### src/rtl/mio_pkg.sv
// Shared definitions for the memory-mapped I/O bus controller:
// FSM encoding, default slave windows and the bus-error read value.
package mio_pkg;

  localparam logic [1:0] ST_IDLE   = 2'd0;
  localparam logic [1:0] ST_ACCESS = 2'd1;
  localparam logic [1:0] ST_RESP   = 2'd2;
  localparam logic [1:0] ST_ERR    = 2'd3;

  localparam logic [31:0] RAM_BASE  = 32'h0000_0000;
  localparam logic [31:0] RAM_MASK  = 32'hFFFF_0000;
  localparam logic [31:0] VRAM_BASE = 32'h000C_0000;
  localparam logic [31:0] VRAM_MASK = 32'hFFFF_0000;
  localparam logic [31:0] SEG7_BASE = 32'hFFFF_FE00;
  localparam logic [31:0] SEG7_MASK = 32'hFFFF_FF00;
  localparam logic [31:0] LED_BASE  = 32'hFFFF_FF00;
  localparam logic [31:0] LED_MASK  = 32'hFFFF_FF00;

  localparam logic [31:0] BUS_ERR_RDATA = 32'h0000_0000;

endpackage

### src/rtl/mio_addr_decode.sv
// Combinational base/mask window decoder with lowest-index priority.
// Shared between the CPU-side controller and other bus ports.
module mio_addr_decode #(
  parameter int N     = 4,
  parameter int IDX_W = (N > 1) ? $clog2(N) : 1
) (
  input  logic [31:0]      addr,
  input  logic [N*32-1:0]  base,
  input  logic [N*32-1:0]  mask,
  output logic             hit,
  output logic [IDX_W-1:0] idx
);

  always_comb begin
    // NOTE: defaults first so every path assigns hit/idx and no latch is inferred.
    hit = 1'b0;
    idx = '0;
    // Scan downward so the lowest matching index is the last one written.
    for (int i = N - 1; i >= 0; i--) begin
      if ((addr & mask[i*32 +: 32]) == base[i*32 +: 32]) begin
        hit = 1'b1;
        idx = IDX_W'(i);
      end
    end
  end

endmodule

### src/rtl/mio_bus_arb.sv
// CPU-side memory-mapped I/O bus controller with per-slave ready handshake and timeout.
// Optional error-capture status register enabled by defining MIO_ERR_CAPTURE_EN.
module mio_bus_arb
  import mio_pkg::*;
#(
  parameter int                     N_SLAVES    = 4,
  parameter logic [N_SLAVES*32-1:0] SLV_BASE    = {LED_BASE, SEG7_BASE, VRAM_BASE, RAM_BASE},
  parameter logic [N_SLAVES*32-1:0] SLV_MASK    = {LED_MASK, SEG7_MASK, VRAM_MASK, RAM_MASK},
  parameter int                     TIMEOUT     = 16,
  parameter logic [31:0]            STATUS_ADDR = 32'hFFFF_FFF8
) (
  input  logic                     clk,
  input  logic                     rst_n,
  input  logic                     cpu_req,
  input  logic                     cpu_we,
  input  logic [31:0]              cpu_addr,
  input  logic [31:0]              cpu_wdata,
  output logic                     cpu_ack,
  output logic                     cpu_err,
  output logic [31:0]              cpu_rdata,
  output logic                     cpu_wait,
  output logic [N_SLAVES-1:0]      s_sel,
  output logic                     s_we,
  output logic [31:0]              s_addr,
  output logic [31:0]              s_wdata,
  input  logic [N_SLAVES*32-1:0]   s_rdata,
  input  logic [N_SLAVES-1:0]      s_ready
);

  localparam int IDX_W = (N_SLAVES > 1) ? $clog2(N_SLAVES) : 1;
  localparam int TMR_W = (TIMEOUT > 1) ? $clog2(TIMEOUT) : 1;

  logic [1:0]       state;
  logic [IDX_W-1:0] idx;
  logic [TMR_W-1:0] timer;
  logic             dec_hit;
  logic [IDX_W-1:0] dec_idx;
  logic             timeout_hit;

  mio_addr_decode #(.N(N_SLAVES), .IDX_W(IDX_W)) u_decode (
    .addr (cpu_addr),
    .base (SLV_BASE),
    .mask (SLV_MASK),
    .hit  (dec_hit),
    .idx  (dec_idx)
  );

  assign timeout_hit = (TIMEOUT != 0) && (timer == TMR_W'(TIMEOUT - 1));

  // Ack and error are pure functions of the response states, so reset clears them.
  assign cpu_ack  = (state == ST_RESP) || (state == ST_ERR);
  assign cpu_err  = (state == ST_ERR);
  assign cpu_wait = cpu_req & ~cpu_ack;

`ifdef MIO_ERR_CAPTURE_EN
  logic [31:0] err_addr;
  logic [7:0]  err_cnt;
  logic        status_hit;

  // addr[2] selects between the two status words, so bits [2:0] are excluded.
  assign status_hit = (cpu_addr[31:3] == STATUS_ADDR[31:3]);
`endif

  always_ff @(posedge clk) begin
    if (!rst_n) begin
      state     <= ST_IDLE;
      idx       <= '0;
      timer     <= '0;
      cpu_rdata <= '0;
      s_sel     <= '0;
      s_we      <= 1'b0;
      s_addr    <= '0;
      s_wdata   <= '0;
`ifdef MIO_ERR_CAPTURE_EN
      err_addr  <= '0;
      err_cnt   <= '0;
`endif
    end else begin
      // NOTE: non-blocking assignments keep every register update tied to the same edge.
      case (state)
        ST_IDLE: begin
          if (cpu_req) begin
`ifdef MIO_ERR_CAPTURE_EN
            if (status_hit) begin
              state     <= ST_RESP;
              cpu_rdata <= cpu_addr[2] ? err_addr : {err_cnt, 24'h0};
              if (cpu_we) begin
                err_addr <= '0;
                err_cnt  <= '0;
              end
            end else
`endif
            if (dec_hit) begin
              state   <= ST_ACCESS;
              idx     <= dec_idx;
              timer   <= '0;
              s_sel   <= N_SLAVES'(1) << dec_idx;
              s_we    <= cpu_we;
              s_addr  <= cpu_addr;
              s_wdata <= cpu_wdata;
            end else begin
              state     <= ST_ERR;
              cpu_rdata <= BUS_ERR_RDATA;
`ifdef MIO_ERR_CAPTURE_EN
              err_addr  <= cpu_addr;
              if (err_cnt != 8'hFF) err_cnt <= err_cnt + 8'd1;
`endif
            end
          end
        end

        ST_ACCESS: begin
          // Ready is checked first so it wins over a simultaneous timeout.
          if (s_ready[idx]) begin
            state     <= ST_RESP;
            cpu_rdata <= s_rdata[idx*32 +: 32];
            s_sel     <= '0;
            s_we      <= 1'b0;
          end else if (timeout_hit) begin
            state     <= ST_ERR;
            cpu_rdata <= BUS_ERR_RDATA;
            s_sel     <= '0;
            s_we      <= 1'b0;
`ifdef MIO_ERR_CAPTURE_EN
            err_addr  <= s_addr;
            if (err_cnt != 8'hFF) err_cnt <= err_cnt + 8'd1;
`endif
          end else begin
            timer <= timer + 1'b1;
          end
        end

        default: state <= ST_IDLE;
      endcase
    end
  end

endmodule

### config.mk
export PLATFORM = asap7
export DESIGN_NAME = mio_bus_arb
export DESIGN_NICKNAME = d
export VERILOG_FILES = /design/src/rtl/mio_pkg.sv /design/src/rtl/mio_addr_decode.sv /design/src/rtl/mio_bus_arb.sv
export SDC_FILE = /design/constraint.sdc
export NUM_CORES = 1
export LEC_CHECK = 0
export ABC_CLOCK_PERIOD_IN_PS = 250
export BUFFER_PORTS_ARGS = -buffer_cell BUFx2_ASAP7_75t_R
export CAP_MARGIN = 20
export CELL_PAD_IN_SITES_DETAIL_PLACEMENT = 2
export CELL_PAD_IN_SITES_GLOBAL_PLACEMENT = 2
export CORE_ASPECT_RATIO = 0.9
export CORE_MARGIN = 1.5
export CORE_UTILIZATION = 28
export CORNER = BC
export DETAILED_ROUTE_END_ITERATION = 10
export PLACE_DENSITY = 0.83
export SKIP_CTS_REPAIR_TIMING = 1
export SLEW_MARGIN = 20
export SYNTH_ARGS = -nofsm -noshare
export SYNTH_HDL_FRONTEND = slang
export SYNTH_SLANG_ARGS = --single-unit
### constraint.sdc
# times in ps, capacitances in fF
create_clock -name clk -period 250 [get_ports clk]
set_input_delay 25 -clock clk [delete_from_list [all_inputs] [get_ports clk]]
set_output_delay 25 -clock clk [all_outputs]
set_load 1 [all_outputs]
* Yosys cells after proc, flatten, opt, wreduce, memory -nomap -nowiden
Cells that the tools add are included.
** Cells by class
- Multiplexer cells :: 35
- Equality and inequality tests :: 13
- Bitwise gates (word level) :: 2
- $lt $le $gt $ge :: 1
- Reductions and logical operators :: 9
- Add/subtract/negate cells :: 1
- Shift operators :: 2
** Operator list (number)
- two-way mux 32 bit :: 4
- variable part select 128 x 8 -> 32 bit :: 1
- case mux 32 bit (2 select lines) :: 1
- == test 24 bit (second input constant) :: 2
- logical NOT 32 bit :: 1
- two-way mux 4 bit :: 8
- == test 16 x 4 -> 1 bit (second input constant) :: 1
- two-way mux 2 bit :: 8
- case mux 4 bit (2 select lines) :: 2
- != test 2 bit (second input constant) :: 5
- two-way mux 1 bit :: 9
- AND reduction 4 bit :: 2
- AND reduction 5 bit :: 1
- adder 4 x 1 -> 4 bit (second input constant) :: 1
- == test 2 bit (second input constant) :: 2
- == test 4 bit (second input constant) :: 1
- case mux 2 bit (2 select lines) :: 1
- << shifter 1 x 2 -> 4 bit (first input constant) :: 1
- less-than comparator 2 x 3 -> 1 bit (second input constant) :: 1
- != test 3 bit (second input constant) :: 1
- AND reduction 3 bit :: 1
- binary-select mux 1 bit (select 2 bit) :: 1
- == test 2 x 1 -> 1 bit (second input constant) :: 1
- logical NOT 2 bit :: 1
- 6 further kinds :: 6
** Storage, ports and cells
- Output and inout port bits :: 104
- Word-level logic and storage cells :: 71
- Register bits :: 109
- Bits of input ports :: 200

* Logic depth before layout (Yosys ltp)
Gate-level depths: netlist (run 1).
- Depth in word-level cells :: 9
- Gate-level depth with buffers :: 8
- Gate-level depth less buffers :: 6

* Hierarchy
From an unflattened synthesis (run 1), not the netlist that was laid out.
** Second synthesis, totals
- Cells, all modules :: 997
- Area, all modules :: 118.083 um^2
** By module, submodules not included
- mio_bus_arb :: sequential area each 31.784 um^2, cells an instance 693, area an instance 80.977 um^2, times used 1
- mio_addr_decode :: sequential area each 0.000 um^2, cells an instance 304, area an instance 37.106 um^2, times used 1

* Worst setup path after synthesis (run 1)
OpenSTA, ideal clock, no wires.
- Path kind :: input-to-reg
- From :: in cpu_addr[29]
- To :: reg s_wdata[2]
- Buffers on the path :: 2
- Data required time :: 234.8 ps
- Setup slack :: 24.0 ps
- Setup time :: 15.2 ps
- Arrival time :: 210.8 ps
- Cell stages on the path :: 8
- Cell sequence :: OR4x1 OR4x1 OA33x2 OR3x1 BUFx6f BUFx12f NAND2x1 OA211x2
** On the way
- Longest elaborated chain between the ends :: 6
- Elaborated cells on any way between the ends :: 9
- Classes of those cells :: eq/ne: 3; mux: 4; reduce/logical: 2
** Ends and longest elaborated chain
- start: declaration :: RTL line mio_bus_arb.sv:16 : input logic [31:0] cpu_addr,
- == test 24 bit :: RTL line mio_addr_decode.sv:20 : if ((addr & mask[i*32 +: 32]) == base[i*32 +: 32]) begin
- two-way mux 1 bit (3 in a row) :: RTL line mio_addr_decode.sv:20
- two-way mux 1 bit * :: RTL line mio_addr_decode.sv:20
- AND reduction 3 bit (no source line) *
- end signal: assignment :: RTL line mio_bus_arb.sv:100 : s_wdata <= cpu_wdata;
- end: declaration :: RTL line mio_bus_arb.sv:25 : output logic [31:0] s_wdata,
Every way passes the cells marked *; elsewhere a longest branch is shown, timed or not.
A chain may end at the register's enable or synchronous reset.

* Final worst setup path (run 1)
- From :: reg idx[0]
- To :: reg cpu_rdata[28]
** On the way
- Longest elaborated chain between the ends :: 4
- Elaborated cells on any way between the ends :: 7
- Classes of those cells :: eq/ne: 1; shift: 1; mux: 4; reduce/logical: 1
** Ends and longest elaborated chain
- start: declaration :: RTL line mio_bus_arb.sv:34 : logic [IDX_W-1:0] idx;
- start signal: assignment :: RTL line mio_bus_arb.sv:95 : idx <= dec_idx;
- branches (longest 4 deep; another with variable part select 128 x 8 -> 32 bit)
- end signal: assignment :: RTL line mio_bus_arb.sv:116 : cpu_rdata <= s_rdata[idx*32 +: 32];
- end: declaration :: RTL line mio_bus_arb.sv:20 : output logic [31:0] cpu_rdata,
Several ways; the timed one is not identified. The select of a mux whose other input is x is not followed.

==> results of run 1 <==
-- through the flow --
stage	area [sq um]	instances	hold WS, ps	utilization	setup slack (ps)
2_1_floorplan	83.7	712	36.1	-	24.0
3_3_place_gp	107	1112	42.3	0.365	12.9
3_5_place_dp	107	1112	43.4	0.365	9.85
4_1_cts	110	1128	-11.5	0.374	42.9
5_1_grt	114	1185	-0.436	0.388	34.4
6_report	114	1185	1.21	0.388	43.4
-- Yosys cell counts (all sizes together) --
cell      n  share of area
NAND2    55          0.057
OA211    83           0.12
OR5       1         0.0014
NOR2      3         0.0031
BUF      49          0.053
DFFHQN  109           0.38
OR3       5         0.0052
OR4       4         0.0049
NOR3      3         0.0057
OAI21     4         0.0056
OA21     30          0.037
OR2      33          0.034
OA33      1         0.0017
AND2     96           0.10
AO21    100           0.10
AND3      7         0.0073
AOI21     2         0.0028
AO211     3         0.0084
AND4      8         0.0098
AOI211    1         0.0021
INV     115          0.060
-- metal layers --
| layer | vias up | routed length (um) | global-route usage |
|---|---|---|---|
| M2 | 3935 | 1200 | 0.178 |
| M4 | 118 | 491 | 0.0685 |
| M7 | - | 0 | 0 |
| M5 | 0 | 118 | 0.0252 |
| M6 | 0 | 0 | 0 |
| M1 | 3027 | - | - |
| M3 | 513 | 1230 | 0.130 |
-- cell usage in the layout, fill, tap and decap left out, types with 2 or more instances in the layout --
master and n:
BUFx2 362, INVx1 115, DFFHQNx1 109, AO21x1 100, AND2x2 96, OA211x2 83
NAND2x1 55, OR2x2 33, OA21x2 30, BUFx3 20, BUFx4 9, AND4x1 8
AND3x1 7, BUFx6f 6, OR4x1 4, OR3x1 4, OAI21x1 4, NOR2x1 3
NOR3x1 3, AO211x2 3, AOI21x1 2, BUFx24 2
-- final cells by class --
class	count	area (sq um)
Tap cell	120	3.50
Clock buffer	13	1.94
Sequential cell	109	31.8
Multi-Input combinational cell	439	42.5
Clock inverter	3	0.773
Timing Repair Buffer	386	28.9
Fill cell	1956	180
Inverter	115	5.03
-- state kept, by name, summed over array words and instances (netlist names) --
register	count
idx	2
s_addr	32
s_wdata	32
cpu_rdata	32
s_sel	4
s_we	1
state	2
timer	4
-- power by group --
group,switching (mW),leakage [nW],internal [mW]
Sequential,0.00269,18.0,0.664
Clock,0.244,1.98,0.216
Combinational,0.0808,60.3,0.129
Total,0.327,80.3,1.01
-- worst paths after layout --
path	to	slack, ps
setup / recovery	cpu_rdata[28]$_SDFFE_PN0P_	43
hold / removal	timer[3]$_SDFFE_PN0P_	1
setup reg to reg	cpu_rdata[28]$_SDFFE_PN0P_	43
hold reg to reg	s_sel[0]$_SDFFE_PN0P_	44
-- kinds of logic after synthesis --
group	Yosys count	synth area share
AO/OA/AOI/OAI	224	0.277
AND/OR/NAND/NOR	215	0.230
buffers and inverters	164	0.113
flip-flops	109	0.380
-- critical path, delay by kind of cell (launching register included) --
kind                   cells  cell delay (ps)
AO/OA/AOI/OAI              4               91
flip-flops                 1               51
buffers and inverters      2               41
AND/OR/NAND/NOR            1               13
==> results by group, run 1 <==
STA
  • Setup TNS: 0 ps
  • Slew Limit Fails: 0
  • Worst slew pin tran: 87.2 ps
  • Max Clk Rate: 4840 MHz
  • Unrepaired setup endpoints after global routing: false
  • Layout Skew: 3.30 ps
  • Tmin final: 207 ps
  • Final hold violations: 0
  • # setup viols final: 0
  • Max-slew headroom: 0.727
  • Final period util: 0.826

Pwr
  • Total power draw: 1.34 mW
  • Peak VDD IR: about 3.5 mV
  • Leak Pwr: 80.3 nW
  • PwrDens: approximately 12,000 mW/mm^2

Floorplan
  • Chip Height: 19.4 um
  • Std-Cell Rows: 60
  • Die W: 21.2 um
  • Core box area: 295 sq um
  • Initial core utilization: 0.284
  • I/O pins: 304
  • Die area: about 410 sq um

Worst hold path
  • Worst Hold Depth: 2
  • Hold path start: rst_n
  • Hold WC Path Type: primary input to register

Layout
  • Antenna Cells: 0
  • Layout cell share with drive strength beyond 1: 0.609
  • Area grow syn2layout: 36.6%
  • Final net count: 1,260

Synthesis
  • Syn_area_per_cell: around 0.12 sq um
  • Post-Synthesis Cells: around 710
  • Synthesis Warnings: 1
  • Post-Syn Area: 83.7 sq um
  • Seq/Total Area, Yosys: 0.380
  • #FFs+latches synth: 109
  • Synth cell types: 24
  • Syn_nets: 912

Global route
  • First-pass GRT wire length: around 4200 um
  • Total Routing Usage GR: 0.0806
  • Grt ovf: 0
  • Number of global-route vias before repair: just over 7,000
  • Largest net degree at the start of global routing: 65

Critical path
  • CP Class: register to register
  • Worst EP required: approximately 290 ps
  • Critical Path Start Type: register
  • Slowest stage cell, crit path: DFFHQNx1
  • WP data arrival: 250 ps
  • Cell count of the worst reg-to-reg path: 7
  • RR Startpoint: idx[0]$_SDFFE_PN0P_
  • Maximum fanout along the worst path: 23
  • Setup crit end kind: register
  • Most frequent CP cell: AO21x1
  • Slowest stage delay, CP: 51 ps
  • CP cell instances: INVx1 > AO211x2 > AO21x1 > OA211x2 > NOR2x1 > BUFx6f > AO21x1
  • Setup crit start: idx[0]$_SDFFE_PN0P_

Route
  • Starting DRC count in detailed routing: 111
  • Drc violations: 0
  • Drt total wl: 3040 um
  • DR WL/cell: 2.56 um
  • Final antenna-violating net count: 0
  • Via Count: 7,593
  • Average vias per placed instance: between 6 and 7
  • DR pass1 iterations: 4

Clocking
  • CTS sink cnt: 109
  • CTS Buf Count: 9
  • Clk slew on worst S/H paths: 24 ps
  • H-tree depth: 3
  • CTS tree: built
  • CTS root buf: BUFx4
  • Clk buf depth: 2
  • Clock Latency Late Sink: 50 ps

Outcome
  • Status: completed

Job
  • Max_cap viols: 0

Placed design
  • Hpwl dp: ~2300 um
  • Final GP Congestion: 0.567
  • Port buffer count: 303
Power figures use the tool's default switching activity.
==> inputs of run 2 (changes only) <==
Settings changed: ABC_CLOCK_PERIOD_IN_PS 250 to 205.
Clock period 250 ps to 205 ps, I/O delays scaled along.
==> run 2 against run 1 <==
- the run now ends with setup timing unresolved
- worst hold slack better by 1.8 ps
- critical endpoint is now cpu_rdata[4]$_SDFFE_PN0P_
- register-to-register slack lost 44 ps
- critical path type unchanged
- wire length increased by 4.2%
- clock power up 39%
- non-clock buffer count is 56 higher
- largest power group unchanged
- global-route usage hardly changed
==> results by group, run 2 (synthesized netlist as in run 1, its figures left out) <==
Outcome
  • Status: finished with violations
  • Failing checks: setup timing

STA
  • Layout Skew: 3.65 ps
  • Max Clk Rate: roughly 4900 MHz
  • Max-slew headroom: 0.704
  • Tmin final: around 200 ps
  • Final hold violations: 0
  • Unrepaired setup endpoints after global routing: true
  • Final period util: 1.00
  • Worst slew pin tran: 94.8 ps
  • Setup TNS: -0.332 ps
  • Slew Limit Fails: 0
  • # setup viols final: 4
  • WHS: around 3 ps
  • Slack of the critical path: -0.127 ps

Global route
  • Total Routing Usage GR: 0.0810
  • Number of global-route vias before repair: 7,419
  • Largest net degree at the start of global routing: 46
  • Grt ovf: 0
  • First-pass GRT wire length: 4250 um

Route
  • DR WL/cell: 2.55 um
  • Via Count: 7,908
  • Final antenna-violating net count: 0
  • DR pass1 iterations: 4
  • Drc violations: 0
  • Starting DRC count in detailed routing: 175
  • DR WL M4: 477 um
  • Drt total wl: 3170 um
  • M2 WL: 1230 um
  • M3 wire length: about 1300 um
  • Average vias per placed instance: 6.37

Critical path
  • CP Class: register to register
  • Critical Path Start Type: register
  • Maximum fanout along the worst path: 14
  • WP data arrival: 249 ps
  • Setup crit end kind: register
  • Worst EP required: ~250 ps

Placed design
  • Port buffer count: 303
  • Hpwl dp: 2310 um
  • Final GP Congestion: 0.571
  • Post-Place Cell Area: ~110 sq um
  • Placed Cells: 1,128

Layout
  • Biggest registers after layout: cpu_rdata (32), s_addr (32), s_wdata (32)
  • # fillers: 2,003
  • Antenna Cells: 0
  • Register Area: 31.8 sq um
  • Layout cell share with drive strength beyond 1: 0.633
  • Leading cell type in the layout, fill and taps excluded: BUFx2
  • Post-layout instance area: 119 sq um
  • Area occupied by multi-input gates: 42.6 sq um
  • Post-Layout Cell Count: around 1,200
  • Area grow syn2layout: 42.4%
  • Most frequent cells in the layout: BUFx2 (396), INVx1 (112), DFFHQNx1 (108)
  • Final net count: 1,316

Floorplan
  • Chip Height: 19.4 um
  • Initial core utilization: 0.284
  • I/O pins: 304
  • Std-Cell Rows: 60
  • Die area: around 410 sq um
  • Core box area: 295 sq um
  • Die W: 21.2 um

Clocking
  • Clk buf depth: 2
  • H-tree depth: 3
  • CTS Buf Count: 9
  • Clk slew on worst S/H paths: 25 ps
  • CTS sink cnt: 109
  • CTS root buf: BUFx4
  • CTS tree: built
  • Clock Latency Late Sink: 52 ps

Pwr
  • Int Pwr: 1.32 mW
  • NetSw: roughly 420 uW
  • Peak VDD IR: 5.07 mV
  • Switch share: 0.243
  • Power share of the clock group: 0.368
  • Leak Pwr: 84.7 nW
  • Logic gate share of total power: 0.165
  • Reg power frac: 0.467
  • PwrDens: 14,600 mW/mm^2

Worst hold path
  • Hold WC Path Type: primary input to register

Job
  • Max_cap viols: 0
[run 2: stage by stage]
stage | power [mW] | setup slack (ps) | util
finish | 1.74 | -0.127 | 0.404
global route | 1.79 | -5.98 | 0.404
CTS | 1.70 | -5.16 | 0.379
detailed placement | 1.09 | -29.5 | 0.370
global placement | 1.08 | -26.8 | 0.370
floorplan | 0.962 | -16.2 | -
[run 2: area by class of cell]
| type | instances | area share |
|---|---|---|
| clock buffers | 13 | 0.0197 |
| clock inverters | 3 | 0.00330 |
| inverters | 115 | 0.0426 |
| multi-input cells | 439 | 0.357 |
| flip-flops and latches | 109 | 0.267 |
| well taps | 120 | 0.0294 |
| repair buffers | 442 | 0.281 |
[run 2: final timing paths]
| kind | startpoint | to | slack (ps) | depth (start not counted) |
|---|---|---|---|---|
| min | cpu_addr[10] | s_addr[10]$_SDFFE_PN0P_ | 3 | 3 |
| min reg2reg | cpu_rdata[23]$_SDFFE_PN0P_ | cpu_rdata[23]$_SDFFE_PN0P_ | 46 | 2 |
| max reg2reg | idx[0]$_SDFFE_PN0P_ | cpu_rdata[4]$_SDFFE_PN0P_ | -0.1 | 7 |
| max | idx[0]$_SDFFE_PN0P_ | cpu_rdata[4]$_SDFFE_PN0P_ | -0.1 | 7 |
[run 2: power groups by stage]
stage / Sequential [mW] / Combinational, mW / Clock, mW
after floorplan: 0.845 / 0.118 / 0
after global placement: 0.847 / 0.238 / 0
after detailed placement: 0.847 / 0.240 / 0
after CTS: 0.814 / 0.241 / 0.647
after global routing: 0.815 / 0.301 / 0.671
final: 0.814 / 0.288 / 0.640
[run 2: worst max-delay path, stage by stage (launching register included)]
cell,delay [ps]
DFFHQNx2,52
AND2x2,21
AO211x2,19
AO21x1,18
OA211x2,34
NOR2x2,14
BUFx6f,19
AO21x1,16
[run 2: metal layers]
metal	GRT usage	part of all wire	vias to the layer above
M7	0	0	-
M6	0	0	0
M5	0.0271	0.043	4
M4	0.0670	0.15	130
M3	0.131	0.42	518
M2	0.179	0.39	4117
M1	-	-	3139
==> inputs of run 3 (changes only) <==
Settings changed: PLACE_DENSITY 0.83 to not set, PLACE_DENSITY_LB_ADDON set to 0.08.
==> run 3 against run 2 <==
- the flow still finishes with violations (setup timing)
- power down 9.7%
- combinational power down 2%
- flip-flop and latch count unchanged
- non-clock buffer count up 2
- critical endpoint is now cpu_rdata[31]$_SDFFE_PN0P_
- largest cell class unchanged
==> results by group, run 3 (synthesized netlist as in run 1, its figures left out) <==
STA
  • Setup TNS: -252 ps
  • Max Clk Rate: 4400 MHz
  • Max-slew headroom: 0.612
  • Layout Skew: between 6 and 7 ps
  • Worst slew pin tran: 124 ps
  • Final period util: 1.11
  • Final hold violations: 0
  • Unrepaired setup endpoints after global routing: true
  • Slack of the critical path: -22.2 ps
  • Slew Limit Fails: 0
  • WHS: approximately 3.4 ps
  • # setup viols final: 22
  • Tmin final: 227 ps

Route
  • Final antenna-violating net count: 0
  • Via Count: between 7,000 and 8,000
  • Drc violations: 0
  • DR WL/cell: roughly 2.3 um
  • Drt total wl: roughly 2900 um
  • DR pass1 iterations: 4
  • Average vias per placed instance: 6.24
  • Starting DRC count in detailed routing: 149

Pwr
  • Switch share: 0.275
  • Power share of the clock group: 0.304
  • Reg power frac: 0.517
  • Total power draw: 1.57 mW
  • Int Pwr: 1.14 mW
  • NetSw: 433 uW
  • PwrDens: 13,200 mW/mm^2
  • Leak Pwr: 84.6 nW
  • Peak VDD IR: roughly 4 mV
  • Logic gate share of total power: 0.179

Global route
  • Grt ovf: 0
  • GR Util M3: 0.115
  • Number of global-route vias before repair: between 7,000 and 8,000
  • Total Routing Usage GR: 0.0782
  • Largest net degree at the start of global routing: 66
  • GRT Max-Usage Layer: M2
  • M2 Use GR: 0.167
  • GRT M4 Usage: 0.0613
  • First-pass GRT wire length: ~4100 um

Critical path
  • WP data arrival: 278 ps
  • Slowest stage delay, CP: ~53 ps
  • CP cell instances: BUFx6f > AND2x2 > AO21x1 > OR2x2 > OA211x2 > AO21x1
  • Setup crit end kind: register
  • Worst EP required: 256 ps
  • Maximum fanout along the worst path: 64
  • Critical Path Start Type: register
  • Slowest stage cell, crit path: DFFHQNx2
  • CP Class: register to register
  • Most frequent CP cell: AO21x1

Clocking
  • CTS tree: built
  • CTS Buf Count: 9
  • CTS sink cnt: roughly 110
  • Clk buf depth: 2
  • Clock Latency Late Sink: about 54 ps
  • CTS root buf: BUFx4
  • Clk slew on worst S/H paths: between 20 and 30 ps
  • H-tree depth: 3

Layout
  • Layout cell share with drive strength beyond 1: 0.634
  • Antenna Cells: 0
  • Area grow syn2layout: 42.0%
  • Final net count: about 1,300
  • Core Util, Final: 0.403
  • Most frequent cells in the layout: BUFx2 (397), INVx1 (112), DFFHQNx1 (108)
  • Biggest registers after layout: cpu_rdata (32), s_addr (32), s_wdata (32)
  • Post-Layout Cell Count: between 1,000 and 1,500
  • Leading cell type in the layout, fill and taps excluded: BUFx2
  • # fillers: 2,023

Floorplan
  • Initial core utilization: 0.284
  • Core box area: just under 300 sq um
  • Std-Cell Rows: 60
  • I/O pins: 304
  • Chip Height: 19.4 um
  • Die area: slightly above 400 sq um
  • Die W: between 20 and 25 um

Worst hold path
  • Hold WC Path Type: primary input to register

Placed design
  • Port buffer count: 303
  • Placed Cells: around 1,100
  • Final GP Congestion: ~0.55
  • Hpwl dp: 2190 um

Outcome
  • Status: finished with violations
  • Failing checks: setup timing

Job
  • Max_cap viols: 0
run 3: per-layer routing:
metal / vias up / wire [um]
M1: 3143 / -
M2: 3994 / 1140
M3: 438 / 1100
M4: 174 / 382
M5: 2 / 278
M6: 0 / 0
M7: - / 0
run 3: final cells by class:
cell class              instances  area (sq um)  area share
multi-input cells             439          42.6       0.358
repair buffers                444          33.9       0.285
flip-flops and latches        109          31.8       0.268
inverters                     115          5.07      0.0427
well taps                     120          3.50      0.0294
clock buffers                  10          1.04     0.00871
clock inverters                 6         0.933     0.00785
run 3: final timing paths:
check / start / end / slack [ps] / cells after the start
worst min-delay path: cpu_we / s_we$_SDFFE_PN0P_ / 3 / 4
worst max-delay path: idx[0]$_SDFFE_PN0P_ / cpu_rdata[31]$_SDFFE_PN0P_ / -22 / 6
worst max register to register: idx[0]$_SDFFE_PN0P_ / cpu_rdata[31]$_SDFFE_PN0P_ / -22 / 6
worst min register to register: s_sel[0]$_SDFFE_PN0P_ / s_sel[0]$_SDFFE_PN0P_ / 43 / 2
run 3: power groups by stage:
stage                     clock network, mW  logic [mW]  registers, mW
after floorplan                           0       0.118          0.845
after global placement                    0       0.239          0.846
after detailed placement                  0       0.240          0.846
after CTS                             0.495       0.241          0.814
after global routing                  0.514       0.296          0.815
final                                 0.478       0.282          0.814
run 3: critical path: cells and delay by family (launching register included):
kind / cells / cell delay (ps)
flops: 1 / 53
simple gates: 2 / 54
buf+inv: 1 / 23
compound gates: 3 / 59
run 3: through the flow:
step | area [sq um] | setup WS, ps
after floorplan | 83.9 | -16.2
after global placement | 110 | -26.3
after detailed placement | 110 | -27.6
after CTS | 112 | -4.35
after global routing | 119 | -5.31
final | 119 | -22.2
